$ cat src/rtl/bus_sequencer_pkg.sv
// Shared types for the bus sequencer: sequence word layout, decoded
// instruction types, controller states and the jump-target helper.
package bus_sequencer_pkg;

    localparam int JMP_VAL_W  = 8;
    localparam int DATA_W     = 16;
    localparam int MAX_ADDR_W = 16;

    typedef enum logic [1:0] {
        CMD_NOP   = 2'd0,
        RUN_INSTR = 2'd1,
        CMD_END   = 2'd2,
        CMD_RSVD  = 2'd3
    } cmd_t;

    typedef enum logic [2:0] {
        INSTR_NOP        = 3'd0,
        INSTR_WRITE      = 3'd1,
        INSTR_READ       = 3'd2,
        INSTR_WAIT       = 3'd3,
        INSTR_UNCOND_JMP = 3'd4,
        INSTR_COMP_JMP   = 3'd5,
        INSTR_RSVD6      = 3'd6,
        INSTR_RSVD7      = 3'd7
    } instr_t;

    typedef logic [DATA_W-1:0] instr_data_t;

    typedef struct packed {
        cmd_t                 cmd_type;
        instr_t               instr;
        logic                 jmp_dir_up;
        logic [JMP_VAL_W-1:0] jmp_value;
        instr_data_t          data;
    } seq_word_t;

    function automatic int get_word_width();
        return $bits(seq_word_t);
    endfunction

    function automatic int get_data_width();
        return DATA_W;
    endfunction

    typedef enum logic [2:0] {
        IDLE,
        FETCH,
        WAIT,
        DISPATCH,
        EXEC,
        DONE,
        ERR
    } ctrl_state_t;

    // Returns {overflow, addr}; "up" walks toward address 0.
    function automatic logic [MAX_ADDR_W:0] jump_target(
        input logic [MAX_ADDR_W-1:0] pc,
        input logic [MAX_ADDR_W-1:0] val,
        input logic                  up,
        input logic [MAX_ADDR_W-1:0] last
    );
        logic [MAX_ADDR_W:0] sum;
        logic                ovf;
        if (up) begin
            sum = {1'b0, pc} - {1'b0, val};
            ovf = sum[MAX_ADDR_W];
        end else begin
            sum = {1'b0, pc} + {1'b0, val};
            ovf = sum > {1'b0, last};
        end
        return {ovf, sum[MAX_ADDR_W-1:0]};
    endfunction

endpackage

$ cat src/rtl/bus_seq_ctrl_decoder.sv
// Combinational decode of one sequence word into control flags
// and the instruction handed to the executor.
module bus_seq_ctrl_decoder
    import bus_sequencer_pkg::*;
(
    input  seq_word_t            word,
    output logic                 run,
    output logic                 jmp_en,
    output logic                 jmp_cond,
    output logic                 jmp_up,
    output logic [JMP_VAL_W-1:0] jmp_value,
    output instr_t               instr,
    output instr_data_t          data
);

    assign run       = word.cmd_type == RUN_INSTR;
    assign jmp_up    = word.jmp_dir_up;
    assign jmp_value = word.jmp_value;
    assign instr     = word.instr;
    assign data      = word.data;

    always_comb begin
        jmp_en   = 1'b0;
        jmp_cond = 1'b0;
        unique case (1'b1)
            (word.instr == INSTR_UNCOND_JMP): begin
                jmp_en = 1'b1;
            end
            (word.instr == INSTR_COMP_JMP): begin
                jmp_en   = 1'b1;
                jmp_cond = 1'b1;
            end
            default: begin
                jmp_en = 1'b0;
            end
        endcase
    end

endmodule

$ cat src/rtl/bus_seq_ctrl.sv
// Program-flow controller: fetches sequence words, resolves jumps and
// hands instructions to the bus executor over valid/ready.
module bus_seq_ctrl
    import bus_sequencer_pkg::*;
#(
    parameter int ADDR_W     = 8,
    parameter int START_ADDR = 0
) (
    input  logic                        clk_i,
    input  logic                        rst_ni,
    input  logic                        start_i,
    input  logic                        abort_i,
    output logic                        busy_o,
    output logic                        done_o,
    output logic                        err_o,
    output logic [ADDR_W-1:0]           pc_o,
    output logic                        mem_rd_o,
    output logic [ADDR_W-1:0]           mem_addr_o,
    input  logic [get_word_width()-1:0] mem_data_i,
    output logic                        exec_valid_o,
    input  logic                        exec_ready_i,
    output instr_t                      exec_type_o,
    output instr_data_t                 exec_data_o,
    input  logic                        cmp_flag_i
);

    localparam logic [ADDR_W-1:0] START   = ADDR_W'(START_ADDR);
    localparam logic [ADDR_W-1:0] PC_LAST = '1;

    ctrl_state_t       state_q, state_d;
    logic [ADDR_W-1:0] pc_q, pc_d;
    logic              cmp_q, cmp_d;
    seq_word_t         word_q;

    logic                 run;
    logic                 jmp_en;
    logic                 jmp_cond;
    logic                 jmp_up;
    logic [JMP_VAL_W-1:0] jmp_raw;
    instr_t               d_instr;
    instr_data_t          d_data;

    bus_seq_ctrl_decoder u_dec (
        .word      (word_q),
        .run       (run),
        .jmp_en    (jmp_en),
        .jmp_cond  (jmp_cond),
        .jmp_up    (jmp_up),
        .jmp_value (jmp_raw),
        .instr     (d_instr),
        .data      (d_data)
    );

    logic [ADDR_W-1:0]            jmp_val;
    logic [MAX_ADDR_W:0]          jt;
    logic [MAX_ADDR_W-ADDR_W:0]   jt_hi;
    logic [ADDR_W-1:0]            jmp_addr;
    logic                         jmp_take;
    logic                         jmp_bad;
    logic                         pc_last;
    logic [ADDR_W-1:0]            pc_inc;
    logic                         exec_offer;
    logic                         exec_hs;

    assign jmp_val = ADDR_W'(jmp_raw);
    assign jt      = jump_target(MAX_ADDR_W'(pc_q), MAX_ADDR_W'(jmp_val),
                                 jmp_up, MAX_ADDR_W'(PC_LAST));
    // Any bit above the address range means borrow or carry.
    assign {jt_hi, jmp_addr} = jt;
    assign jmp_take = !jmp_cond || cmp_q;
    assign jmp_bad  = (|jt_hi) || (jmp_val == '0);
    assign pc_last  = pc_q == PC_LAST;
    assign pc_inc   = pc_q + ADDR_W'(1);

    assign exec_offer = (state_q == DISPATCH && run && !jmp_en)
                     || (state_q == EXEC);
    assign exec_hs    = exec_offer && exec_ready_i;

    always_comb begin
        state_d = state_q;
        pc_d    = pc_q;
        cmp_d   = cmp_q;
        unique case (state_q)
            IDLE: begin
                if (start_i) begin
                    pc_d    = START;
                    state_d = FETCH;
                end
            end
            FETCH:    state_d = WAIT;
            WAIT:     state_d = DISPATCH;
            DISPATCH: begin
                if (!run) begin
                    state_d = DONE;
                end else if (jmp_en && !jmp_take) begin
                    if (pc_last) begin
                        state_d = ERR;
                    end else begin
                        pc_d    = pc_inc;
                        state_d = FETCH;
                    end
                end else if (jmp_en) begin
                    if (jmp_bad) begin
                        state_d = ERR;
                    end else begin
                        pc_d    = jmp_addr;
                        state_d = FETCH;
                    end
                end else begin
                    state_d = EXEC;
                end
            end
            EXEC:     state_d = EXEC;
            DONE:     state_d = IDLE;
            ERR:      state_d = IDLE;
            default:  state_d = IDLE;
        endcase
        // A handshake can complete in DISPATCH already, skipping EXEC.
        if (exec_hs) begin
            cmp_d = cmp_flag_i;
            if (pc_last) begin
                state_d = ERR;
            end else begin
                pc_d    = pc_inc;
                state_d = FETCH;
            end
        end
        if (abort_i) begin
            state_d = IDLE;
            pc_d    = pc_q;
            cmp_d   = cmp_q;
        end
    end

    always_ff @(posedge clk_i or negedge rst_ni) begin
        if (!rst_ni) begin
            state_q <= IDLE;
            pc_q    <= START;
            cmp_q   <= 1'b0;
            word_q  <= '0;
        end else begin
            state_q <= state_d;
            pc_q    <= pc_d;
            cmp_q   <= cmp_d;
            if (state_q == WAIT) begin
                word_q <= seq_word_t'(mem_data_i);
            end
        end
    end

    assign busy_o       = state_q != IDLE;
    assign done_o       = state_q == DONE;
    assign err_o        = state_q == ERR;
    assign pc_o         = pc_q;
    assign mem_rd_o     = state_q == FETCH;
    assign mem_addr_o   = pc_q;
    assign exec_valid_o = exec_offer;
    assign exec_type_o  = exec_offer ? d_instr : INSTR_NOP;
    assign exec_data_o  = exec_offer ? d_data : '0;

endmodule

$ cat config.mk
export PLATFORM = ihp-sg13g2
export DESIGN_NAME = bus_seq_ctrl
export DESIGN_NICKNAME = d
export VERILOG_FILES = /design/src/rtl/bus_sequencer_pkg.sv /design/src/rtl/bus_seq_ctrl_decoder.sv /design/src/rtl/bus_seq_ctrl.sv
export SDC_FILE = /design/constraint.sdc
export NUM_CORES = 1
export LEC_CHECK = 0
export ABC_AREA = 1
export BUFFER_PORTS_ARGS = -buffer_cell sg13g2_buf_2
export CELL_PAD_IN_SITES_DETAIL_PLACEMENT = 1
export CELL_PAD_IN_SITES_GLOBAL_PLACEMENT = 2
export CORE_ASPECT_RATIO = 2
export CORE_MARGIN = 25
export CORE_UTILIZATION = 37
export CTS_BUF_LIST = sg13g2_buf_8
export DETAILED_ROUTE_END_ITERATION = 6
export PLACE_DENSITY_LB_ADDON = 0.08
export SYNTH_ARGS = -nofsm -noshare
export SYNTH_HDL_FRONTEND = slang
export SYNTH_SLANG_ARGS = --single-unit
export TNS_END_PERCENT = 10
$ cat constraint.sdc
create_clock -name clk_i -period 2.8 [get_ports clk_i]
set_input_delay 0.14 -clock clk_i [delete_from_list [all_inputs] [get_ports clk_i]]
set_output_delay 0.14 -clock clk_i [all_outputs]
set_load 0.005 [all_outputs]
==> impl_metrics.env, run 1 <==
export IMPL_min_path_type="input pin to register"
export IMPL_clkTransAtPathRegs_ps=30
export IMPL_path_buf_inv=1
export IMPL_synthDistinctLibCells=28
export IMPL_postCtsSetupBuffers=0
export IMPL_cts_buffer_depth=2
export IMPL_place_congestion=0.528
export IMPL_viasPerCell=5.67
export IMPL_rsz0062_at_grt="no"
export IMPL_cp_slowest_cell="dfrbpq_1"
export IMPL_ant_nets=0
export IMPL_routed_via_count=2805
export IMPL_dieArea_sq_mm=0.0298
export IMPL_leakage_nw=471
export IMPL_dp_cells=480
export IMPL_crit_required_ps=2850
export IMPL_finalCritPeriodShare_pct=73.7
export IMPL_first_pass_iters=4
export IMPL_grt_pass1_vias=2936
export IMPL_cts_made_buffers=9
export IMPL_fin_ws_ps=737
export IMPL_worst_hold_slack_ps=126
export IMPL_cts_root_buffer="buf_8"
export IMPL_avgSynthCellArea_sq_um=13.4
export IMPL_postSynthCellCount=401
export IMPL_stdcell_count=495
export IMPL_crit_type="register to register"
export IMPL_worstPathCellList="xor2_1 > nand2_2 > nand3_1 > nand3_1 > nand2_2 > nand2_2 > nand3_1 > nand3_1 > nand3_1 > nand2_2 > nand3_1 > buf_1 > o21ai_1 > nand2_1 > nand2_1 > a21oi_1 > o21ai_1 > nand2_1"
export IMPL_htree_levels=3
export IMPL_critPathCaptureType="register"
export IMPL_syn_nets=437
export IMPL_ys_ff_latch=42
export IMPL_status="finished clean"
export IMPL_antenna_cells=0
export IMPL_ys_seq_area_share_pct=38.3
export IMPL_numClockSinks=42
export IMPL_maxCapViolations=0
export IMPL_crit_top_cell="nand3_1"
export IMPL_fin_crit_ps=2060
export IMPL_crit_path_start_kind="register"
export IMPL_hold_viol=0
export IMPL_p_per_area_mw_per_mm2=428
export IMPL_skew_ps=6.75
export IMPL_die_h_um=220
export IMPL_final_common_cell="nand2_1"
export IMPL_ir_drop_mv=4.84
export IMPL_cp_max_fo=7
export IMPL_post_route_drc_count=0
export IMPL_multiInputGateArea_sq_mm=0.00282
export IMPL_max_freq_ghz=0.485
export IMPL_insertion_delay_ps=180
export IMPL_grt_use_total_pct=6.64
export IMPL_grt_pass1_wl_mm=21.0
export IMPL_critPathArrivalTime_ps=2110
export IMPL_hold_buffers=0
export IMPL_area_growth_pct=15.6
export IMPL_ff_latch_area_sq_mm=0.00206
export IMPL_yosysTopAreaCell="dfrbpq_1"
export IMPL_drtIter0Drc=121
export IMPL_taps=0
export IMPL_pre_cts_ws_ps=762
export IMPL_wire_per_inst_um=28.2
export IMPL_wl_metal4_um=389
export IMPL_hpwl_mm=11.8
export IMPL_setup_violations=0
export IMPL_cts_tree="built"
export IMPL_die_x_um=135
export IMPL_ys_flop_type="dfrbpq_1"
export IMPL_synth_top_area_share_pct=38.3
export IMPL_finalNetCount=527
export IMPL_worstMarginPinSlew_ps=298
export IMPL_io_pins=76
export IMPL_core_rowCount=44
export IMPL_relSlewSlack_pct=88.1
export IMPL_finalInstanceArea_sq_mm=0.00621
export IMPL_setup_tns_ps=0
export IMPL_core_area_sq_mm=0.0141
export IMPL_final_cell_mix="nand2_1, buf_2, inv_1"
export IMPL_dpl_cell_area_sq_mm=0.00597
export IMPL_synth_area_leaders="dfrbpq_1, nand2_1, mux2_1"
export IMPL_report_final_slew_viol_count=0
export IMPL_wirelength_mm=14.0
export IMPL_drv_fanout=0
export IMPL_path_delay_family="simple AND/OR/NAND/NOR gates"
export IMPL_fill_cells=1076
export IMPL_drive_gt1_share_pct=20.0
export IMPL_yosys_warnings=1
export IMPL_highest_layer="Metal4"
export IMPL_overflow=0
export IMPL_metal3WireLength_mm=5.69
export IMPL_p_total_mw=2.66
export IMPL_numPortBuffers=75
export IMPL_synthesis_area_sq_mm=0.00538
export IMPL_antenna_found_initial=0
export IMPL_slowest_delay_ps=250
export IMPL_grt_max_degree=9
export IMPL_cts_resized=0
export IMPL_wl_metal2_mm=7.87
export IMPL_finalCoreUtilization_pct=44.2
export IMPL_start_util_pct=38.3
-- state kept, by name, summed over array words and instances (netlist names) --
signal / cells
cmp_q: 1
mem_addr_o: 8
state_q: 3
word_q: 30
-- logic make-up after synthesis --
| group | synth area share, % |
|---|---|
| AND/OR/NAND/NOR | 29.8 |
| buffers and inverters | 9.35 |
| AO/OA/AOI/OAI | 11.1 |
| flip-flops | 38.3 |
| multiplexers | 7.43 |
| XOR/XNOR | 4.05 |
-- power breakdown --
group / switching (mW) / internal [mW] / total [mW]
registers: 0.112 / 1.14 / 1.25
clock network: 0.172 / 0.243 / 0.415
logic: 0.555 / 0.441 / 0.996
-- worst register-to-register path: stages, from the launching register on --
cell	delay, ps
dfrbpq_1	250
xor2_1	140
nand2_2	60
nand3_1	90
nand3_1	70
nand2_2	70
nand2_2	50
nand3_1	100
nand3_1	80
nand3_1	100
nand2_2	90
nand3_1	160
buf_1	180
o21ai_1	120
nand2_1	80
nand2_1	50
a21oi_1	60
o21ai_1	90
nand2_1	90
-- worst paths after layout --
check | from | endpoint | slack, ps | depth (start not counted)
setup / recovery | mem_addr_o[1] | mem_addr_o[0] | 740 | 18
hold / removal | cmp_flag_i | cmp_q | 130 | 3
setup reg to reg | mem_addr_o[1] | mem_addr_o[0] | 740 | 18
hold reg to reg | cmp_q | cmp_q | 310 | 2
max in group asynchronous | rst_ni | word_q[17] | 1930 | 4
min in group asynchronous | rst_ni | word_q[28] | 190 | 1
-- per-layer routing --
layer	global-route usage [%]	vias up
Metal1	-	1510
Metal2	18.0	1259
Metal3	9.40	36
Metal4	0	0
Metal5	0	-
-- synthesized netlist by cell type, types with 2 or more instances --
cell / count
nand4_1: 5
buf_1: 13
nor3_1: 5
and2_1: 5
nand3_1: 19
inv_1: 39
a21oi_1: 37
a21oi_2: 5
dfrbpq_1: 42
xor2_1: 8
buf_8: 4
o21ai_1: 17
nor3_2: 2
nor2_2: 3
xnor2_1: 7
mux2_1: 22
nand2_2: 4
nor2_1: 41
buf_4: 6
a22oi_1: 2
nand2_1: 89
nor2b_1: 20
-- final cells by class --
type	instances	area share (%)
Multi-Input combinational cell	296	45.3
Sequential cell	42	33.1
Timing Repair Buffer	103	14.2
Clock buffer	9	3.42
Inverter	39	3.42
Clock inverter	6	0.526
No activity file was read; power rests on OpenSTA's default activity.
==> inputs of run 2 (changes only) <==
--- a/config.mk
+++ b/config.mk
@@ -11,7 +11,7 @@
 export CELL_PAD_IN_SITES_GLOBAL_PLACEMENT = 2
 export CORE_ASPECT_RATIO = 2
 export CORE_MARGIN = 25
-export CORE_UTILIZATION = 37
+export CORE_UTILIZATION = 31
 export CTS_BUF_LIST = sg13g2_buf_8
 export DETAILED_ROUTE_END_ITERATION = 6
 export PLACE_DENSITY_LB_ADDON = 0.08
==> constraint.sdc (replaced) <==
create_clock -name clk_i -period 1.8 [get_ports clk_i]
set_input_delay 0.09 -clock clk_i [delete_from_list [all_inputs] [get_ports clk_i]]
set_output_delay 0.09 -clock clk_i [all_outputs]
set_load 0.005 [all_outputs]
==> run 2 against run 1 <==
The flow now finishes with violations (setup timing). Worst setup slack lost 750 ps. Total power grew 67%. Count of clock-buffer cells in the layout unchanged. Routed wire length is 8.1% higher. Largest power group unchanged.
==> impl_metrics.env, run 2 (same netlist as run 1, synthesis figures left out) <==
export IMPL_top_register="word_q"
export IMPL_ant_nets=0
export IMPL_start_util_pct=32.0
export IMPL_io_pins=76
export IMPL_leakage_nw=613
export IMPL_skew_ps=3.75
export IMPL_fin_crit_ps=1820
export IMPL_dp_cells=509
export IMPL_hold_viol=0
export IMPL_core_area_sq_mm=0.0168
export IMPL_place_congestion=0.520
export IMPL_crit_type="register to register"
export IMPL_path_buf_inv=4
export IMPL_grt_pass1_wl_mm=22.5
export IMPL_cp_slowest_cell="dfrbpq_2"
export IMPL_grt_pass1_vias=3068
export IMPL_stdcell_count=538
export IMPL_crit_top_cell="nand2_1"
export IMPL_drv_fanout=0
export IMPL_finalCoreUtilization_pct=39.6
export IMPL_area_growth_pct=23.9
export IMPL_antenna_found_initial=0
export IMPL_overflow=0
export IMPL_clkTransAtPathRegs_ps=30
export IMPL_hpwl_mm=12.6
export IMPL_htree_levels=3
export IMPL_final_common_cell="nand2_1"
export IMPL_wirelength_mm=15.1
export IMPL_crit_path_start_kind="register"
export IMPL_wl_metal4_um=212
export IMPL_crit_required_ps=1860
export IMPL_p_per_area_mw_per_mm2=666
export IMPL_cp_max_fo=3
export IMPL_ff2ff_setup_slack_ps=-20
export IMPL_maxCapViolations=0
export IMPL_core_rowCount=48
export IMPL_path_delay_family="simple AND/OR/NAND/NOR gates"
export IMPL_status="finished with violations"
export IMPL_fin_ws_ps=-17.8
export IMPL_rsz0062_at_grt="yes"
export IMPL_drive_gt1_share_pct=23.6
export IMPL_dieArea_sq_mm=0.0338
export IMPL_cts_buffer_depth=2
export IMPL_grt_use_total_pct=6.36
export IMPL_ir_drop_mv=5.50
export IMPL_cts_tree="built"
export IMPL_insertion_delay_ps=180
export IMPL_numClockSinks=42
export IMPL_wl_metal2_mm=8.72
export IMPL_numPortBuffers=75
export IMPL_slowest_delay_ps=210
export IMPL_min_path_type="input pin to asynchronous set/reset pin"
export IMPL_wire_per_inst_um=28.0
export IMPL_post_route_drc_count=0
export IMPL_worstMarginPinSlew_ps=289
export IMPL_first_pass_iters=4
export IMPL_routed_via_count=2938
export IMPL_worstPathCellList="inv_4 > nor2_2 > o21ai_1 > a21oi_2 > nand2_1 > nand3_1 > nand3_1 > buf_1 > buf_1 > buf_1 > and2_1 > o21ai_1 > nand2_1 > xor2_1 > o21ai_1 > nand2_1 > nand2_1 > nand2_1 > nand2_1 > nand2_1 > nand2_1"
export IMPL_setup_violations=6
export IMPL_relSlewSlack_pct=88.5
export IMPL_violations="setup timing"
export IMPL_critPathCaptureType="register"
export IMPL_cts_made_buffers=9
export IMPL_taps=0
export IMPL_finalNetCount=570
export IMPL_largest_register_ffs=30
export IMPL_die_h_um=236
export IMPL_grt_max_degree=9
export IMPL_metal3WireLength_mm=6.15
export IMPL_finalCritPeriodShare_pct=101
export IMPL_report_final_slew_viol_count=0
export IMPL_antenna_cells=0
export IMPL_max_freq_ghz=0.550
export IMPL_critPathArrivalTime_ps=1880
export IMPL_cts_root_buffer="buf_8"
export IMPL_die_x_um=143
export IMPL_final_cell_mix="nand2_1, buf_2, buf_1"
export IMPL_drtIter0Drc=112
export IMPL_viasPerCell=5.46
-- run 2: cell count changes in the layout (fill, tap and decap cells not counted), moves of 3 or more --
| cell | delta |
|---|---|
| buf_1 | +36 |
| buf_2 | +3 |
| buf_8 | +3 |
| dfrbpq_1 | -5 |
| dfrbpq_2 | +5 |
| nand2_1 | -9 |
| nand2_2 | +9 |
| nor2_1 | -3 |
| nor2_2 | +3 |
-- run 2: final cells by class --
cell class,instances,area (sq um)
clock inverters,6,32.7
clock buffers,9,212
inverters,39,220
fillers,1294,10100
repair buffers,146,1260
flip-flops and latches,42,2070
multi-input cells,296,2870
-- run 2: worst register-to-register path, delay by kind of cell, from the launching register on --
kind / cells / stage delay [ps]
xor gates and xnor gates: 1 / 120
DFF: 1 / 210
AOI/OAI and AO/OA: 4 / 380
buffers and inverters: 4 / 250
and+or+nand+nor: 12 / 740
-- run 2: what timing repair did --
item                       in CTS  in global routing
cloned                          0                  0
hold buffers                    0                  0
resized for setup              16                 10
setup endpoints to repair       8                 10
pin swaps                       9                 11
setup buffers                  10                  4
-- run 2: where the power goes --
group / switching (mW) / internal, mW / total, mW
clock network: 0.277 / 0.378 / 0.655
logic: 0.962 / 0.854 / 1.82
registers: 0.186 / 1.78 / 1.96
total: 1.42 / 3.01 / 4.43
-- run 2: worst paths after layout --
kind | startpoint | to | cells after the start
hold reg to reg | cmp_q | cmp_q | 2
setup / recovery | word_q[17] | mem_addr_o[7] | 21
max in group asynchronous | rst_ni | mem_addr_o[4] | 3
hold / removal | rst_ni | word_q[1] | 1
min in group clk_i | mem_data_i[21] | word_q[21] | 3
setup reg to reg | word_q[17] | mem_addr_o[7] | 21
-- run 2: metal layers --
layer	up-vias	GRT usage [%]	share of wire (%)
Metal3	26	9.11	41
Metal4	0	0	1.4
Metal2	1321	17.2	58
Metal5	-	0	0
Metal1	1591	-	-
-- run 2: stage by stage --
| step | hold WS (ps) | power [mW] | worst slack, ps | area, sq um | setup TNS (ps) |
|---|---|---|---|---|---|
| 3_5_place_dp | 268 | 3.64 | -130 | 6210 | -435 |
| 5_1_grt | 63.9 | 4.74 | -183 | 6660 | -1580 |
| 4_1_cts | 70.0 | 4.42 | -4.68 | 6590 | -16.9 |
| 6_report | 87.2 | 4.43 | -17.8 | 6660 | -42.8 |
| 3_3_place_gp | 267 | 3.62 | -84.1 | 6210 | -203 |
| 2_1_floorplan | 187 | 3.11 | 174 | 5380 | 0 |
==> inputs of run 3 (changes only) <==
--- a/config.mk
+++ b/config.mk
@@ -10,7 +10,7 @@
 export CELL_PAD_IN_SITES_DETAIL_PLACEMENT = 1
 export CELL_PAD_IN_SITES_GLOBAL_PLACEMENT = 2
 export CORE_ASPECT_RATIO = 2
-export CORE_MARGIN = 25
+export CORE_MARGIN = 35
 export CORE_UTILIZATION = 31
 export CTS_BUF_LIST = sg13g2_buf_8
 export DETAILED_ROUTE_END_ITERATION = 6
==> run 3 against run 2 <==
Routed wire length grew 4.3%. Worst setup slack lost 12 ps. Critical path depth shrank 1. The run still ends with setup timing unresolved. Clock skew grew 0.96 ps. Worst hold slack lost 4.2 ps.
==> impl_metrics.env, run 3 (same netlist as run 1, synthesis figures left out) <==
export IMPL_drv_fanout=0
export IMPL_die_x_um=163
export IMPL_path_delay_family="simple AND/OR/NAND/NOR gates"
export IMPL_max_freq_ghz=0.546
export IMPL_cts_made_buffers=9
export IMPL_die_h_um=256
export IMPL_worstPathCellList="xor2_1 > nand2_2 > nand3_1 > nand3_1 > nand2_2 > nand2_2 > nand3_1 > nand3_1 > nand3_1 > nand2_2 > nand3_1 > buf_2 > nand2_1 > nand3_1 > nand2b_2 > o21ai_1 > nand2_1 > nand2_1 > nand2_1 > nand2_1"
export IMPL_pre_cts_ws_ps=-88.3
export IMPL_cts_tree="built"
export IMPL_grt_pass1_vias=3131
export IMPL_slowest_delay_ps=200
export IMPL_viasPerCell=5.45
export IMPL_setup_tns_ps=-50.7
export IMPL_wirelength_mm=15.7
export IMPL_grt_max_degree=9
export IMPL_status="finished with violations"
export IMPL_largest_register_ffs=30
export IMPL_wl_metal2_mm=8.52
export IMPL_violations="setup timing"
export IMPL_numPortBuffers=75
export IMPL_relSlewSlack_pct=89.5
export IMPL_antenna_found_initial=0
export IMPL_place_congestion=0.529
export IMPL_ir_drop_mv=5.90
export IMPL_crit_type="register to register"
export IMPL_min_path_type="input pin to register"
export IMPL_io_pins=76
export IMPL_finalNetCount=577
export IMPL_p_per_area_mw_per_mm2=659
export IMPL_leakage_nw=614
export IMPL_grt_use_total_pct=5.16
export IMPL_top_register="word_q"
export IMPL_cts_buffer_depth=2
export IMPL_clkTransAtPathRegs_ps=30
export IMPL_taps=0
export IMPL_insertion_delay_ps=180
export IMPL_drive_gt1_share_pct=23.3
export IMPL_ant_nets=0
export IMPL_cp_slowest_cell="dfrbpq_2"
export IMPL_hold_depth=3
export IMPL_wire_per_inst_um=28.9
export IMPL_finalCritPeriodShare_pct=102
export IMPL_overflow=0
export IMPL_core_area_sq_mm=0.0168
export IMPL_core_rowCount=48
export IMPL_dieArea_sq_mm=0.0418
export IMPL_numClockSinks=42
export IMPL_rsz0062_at_grt="yes"
export IMPL_start_util_pct=32.0
export IMPL_report_final_slew_viol_count=0
export IMPL_htree_levels=3
export IMPL_setup_violations=2
export IMPL_grt_pass1_wl_mm=23.2
export IMPL_crit_cells=20
export IMPL_hold_viol=0
export IMPL_antenna_cells=0
export IMPL_first_pass_iters=4
export IMPL_area_growth_pct=24.1
export IMPL_rr_worst_depth=20
export IMPL_crit_top_cell="nand3_1"
export IMPL_critPathArrivalTime_ps=1890
export IMPL_crit_required_ps=1860
export IMPL_crit_path_start_kind="register"
export IMPL_routed_via_count=2968
export IMPL_drtIter0Drc=122
export IMPL_fin_crit_ps=1830
export IMPL_metal3WireLength_mm=6.92
export IMPL_skew_ps=4.72
export IMPL_maxCapViolations=0
export IMPL_critPathCaptureType="register"
export IMPL_wl_metal4_um=293
export IMPL_cts_root_buffer="buf_8"
export IMPL_final_cell_mix="nand2_1, buf_2, buf_1"
export IMPL_worstMarginPinSlew_ps=262
export IMPL_hpwl_mm=13.2
export IMPL_path_buf_inv=1
export IMPL_cp_max_fo=5
export IMPL_fin_ws_ps=-30.2
export IMPL_final_common_cell="nand2_1"
export IMPL_highest_layer="Metal4"
export IMPL_post_route_drc_count=0
export IMPL_fill_cells=1286
[run 3: cell count changes in the layout (fill, tap and decap cells not counted), sizes merged]
cell | before | now
buf | 155 | 162
[run 3: worst paths after layout]
path | start | endpoint | slack (ps)
min | cmp_flag_i | cmp_q | 80
min in group asynchronous | rst_ni | cmp_q | 140
max reg2reg | mem_addr_o[1] | mem_addr_o[5] | -30
max in group asynchronous | rst_ni | word_q[18] | 1130
min reg2reg | cmp_q | cmp_q | 310
max | mem_addr_o[1] | mem_addr_o[5] | -30
[run 3: through the flow]
step / hold slack [ps] / cell area [sq um] / std cells / utilization [%] / power, mW
floorplan: 187 / 5380 / 401 / - / 3.11
global placement: 261 / 6240 / 514 / 37.1 / 3.62
detailed placement: 267 / 6240 / 514 / 37.1 / 3.65
CTS: 70.5 / 6580 / 540 / 39.2 / 4.38
global route: 71.6 / 6670 / 545 / 39.7 / 4.70
finish: 83.0 / 6670 / 545 / 39.7 / 4.40
[run 3: worst min-delay path, cell delays in order]
cell and delay, ps:
buf_2 60, nand2_1 30, o21ai_1 40
[run 3: report_power, final]
part	switching [mW]	internal, mW	total [mW]
sequential	0.186	1.78	1.96
clock	0.271	0.377	0.649
combinational	0.948	0.838	1.79
total	1.40	2.99	4.40
[run 3: layout make-up]
cell class / count / area [sq um] / area share, %
multi-input combinational: 296 / 2860 / 42.9
timing repair buffer: 153 / 1280 / 19.2
clock inverter: 6 / 32.7 / 0.490
inverter: 39 / 218 / 3.26
sequential: 42 / 2060 / 30.9
clock buffer: 9 / 212 / 3.18
[run 3: metal layers]
layer	track usage, %	up-vias
Metal5	0	-
Metal4	0	0
Metal2	13.1	1334
Metal3	8.05	25
Metal1	-	1609
[run 3: timing repair]
item | CTS | global route
setup buffers | 12 | 5
hold buffers | 0 | 0
gates resized for setup | 5 | 15
endpoints found under the setup margin | 8 | 21
gates cloned | 0 | 0
pin swaps | 4 | 5
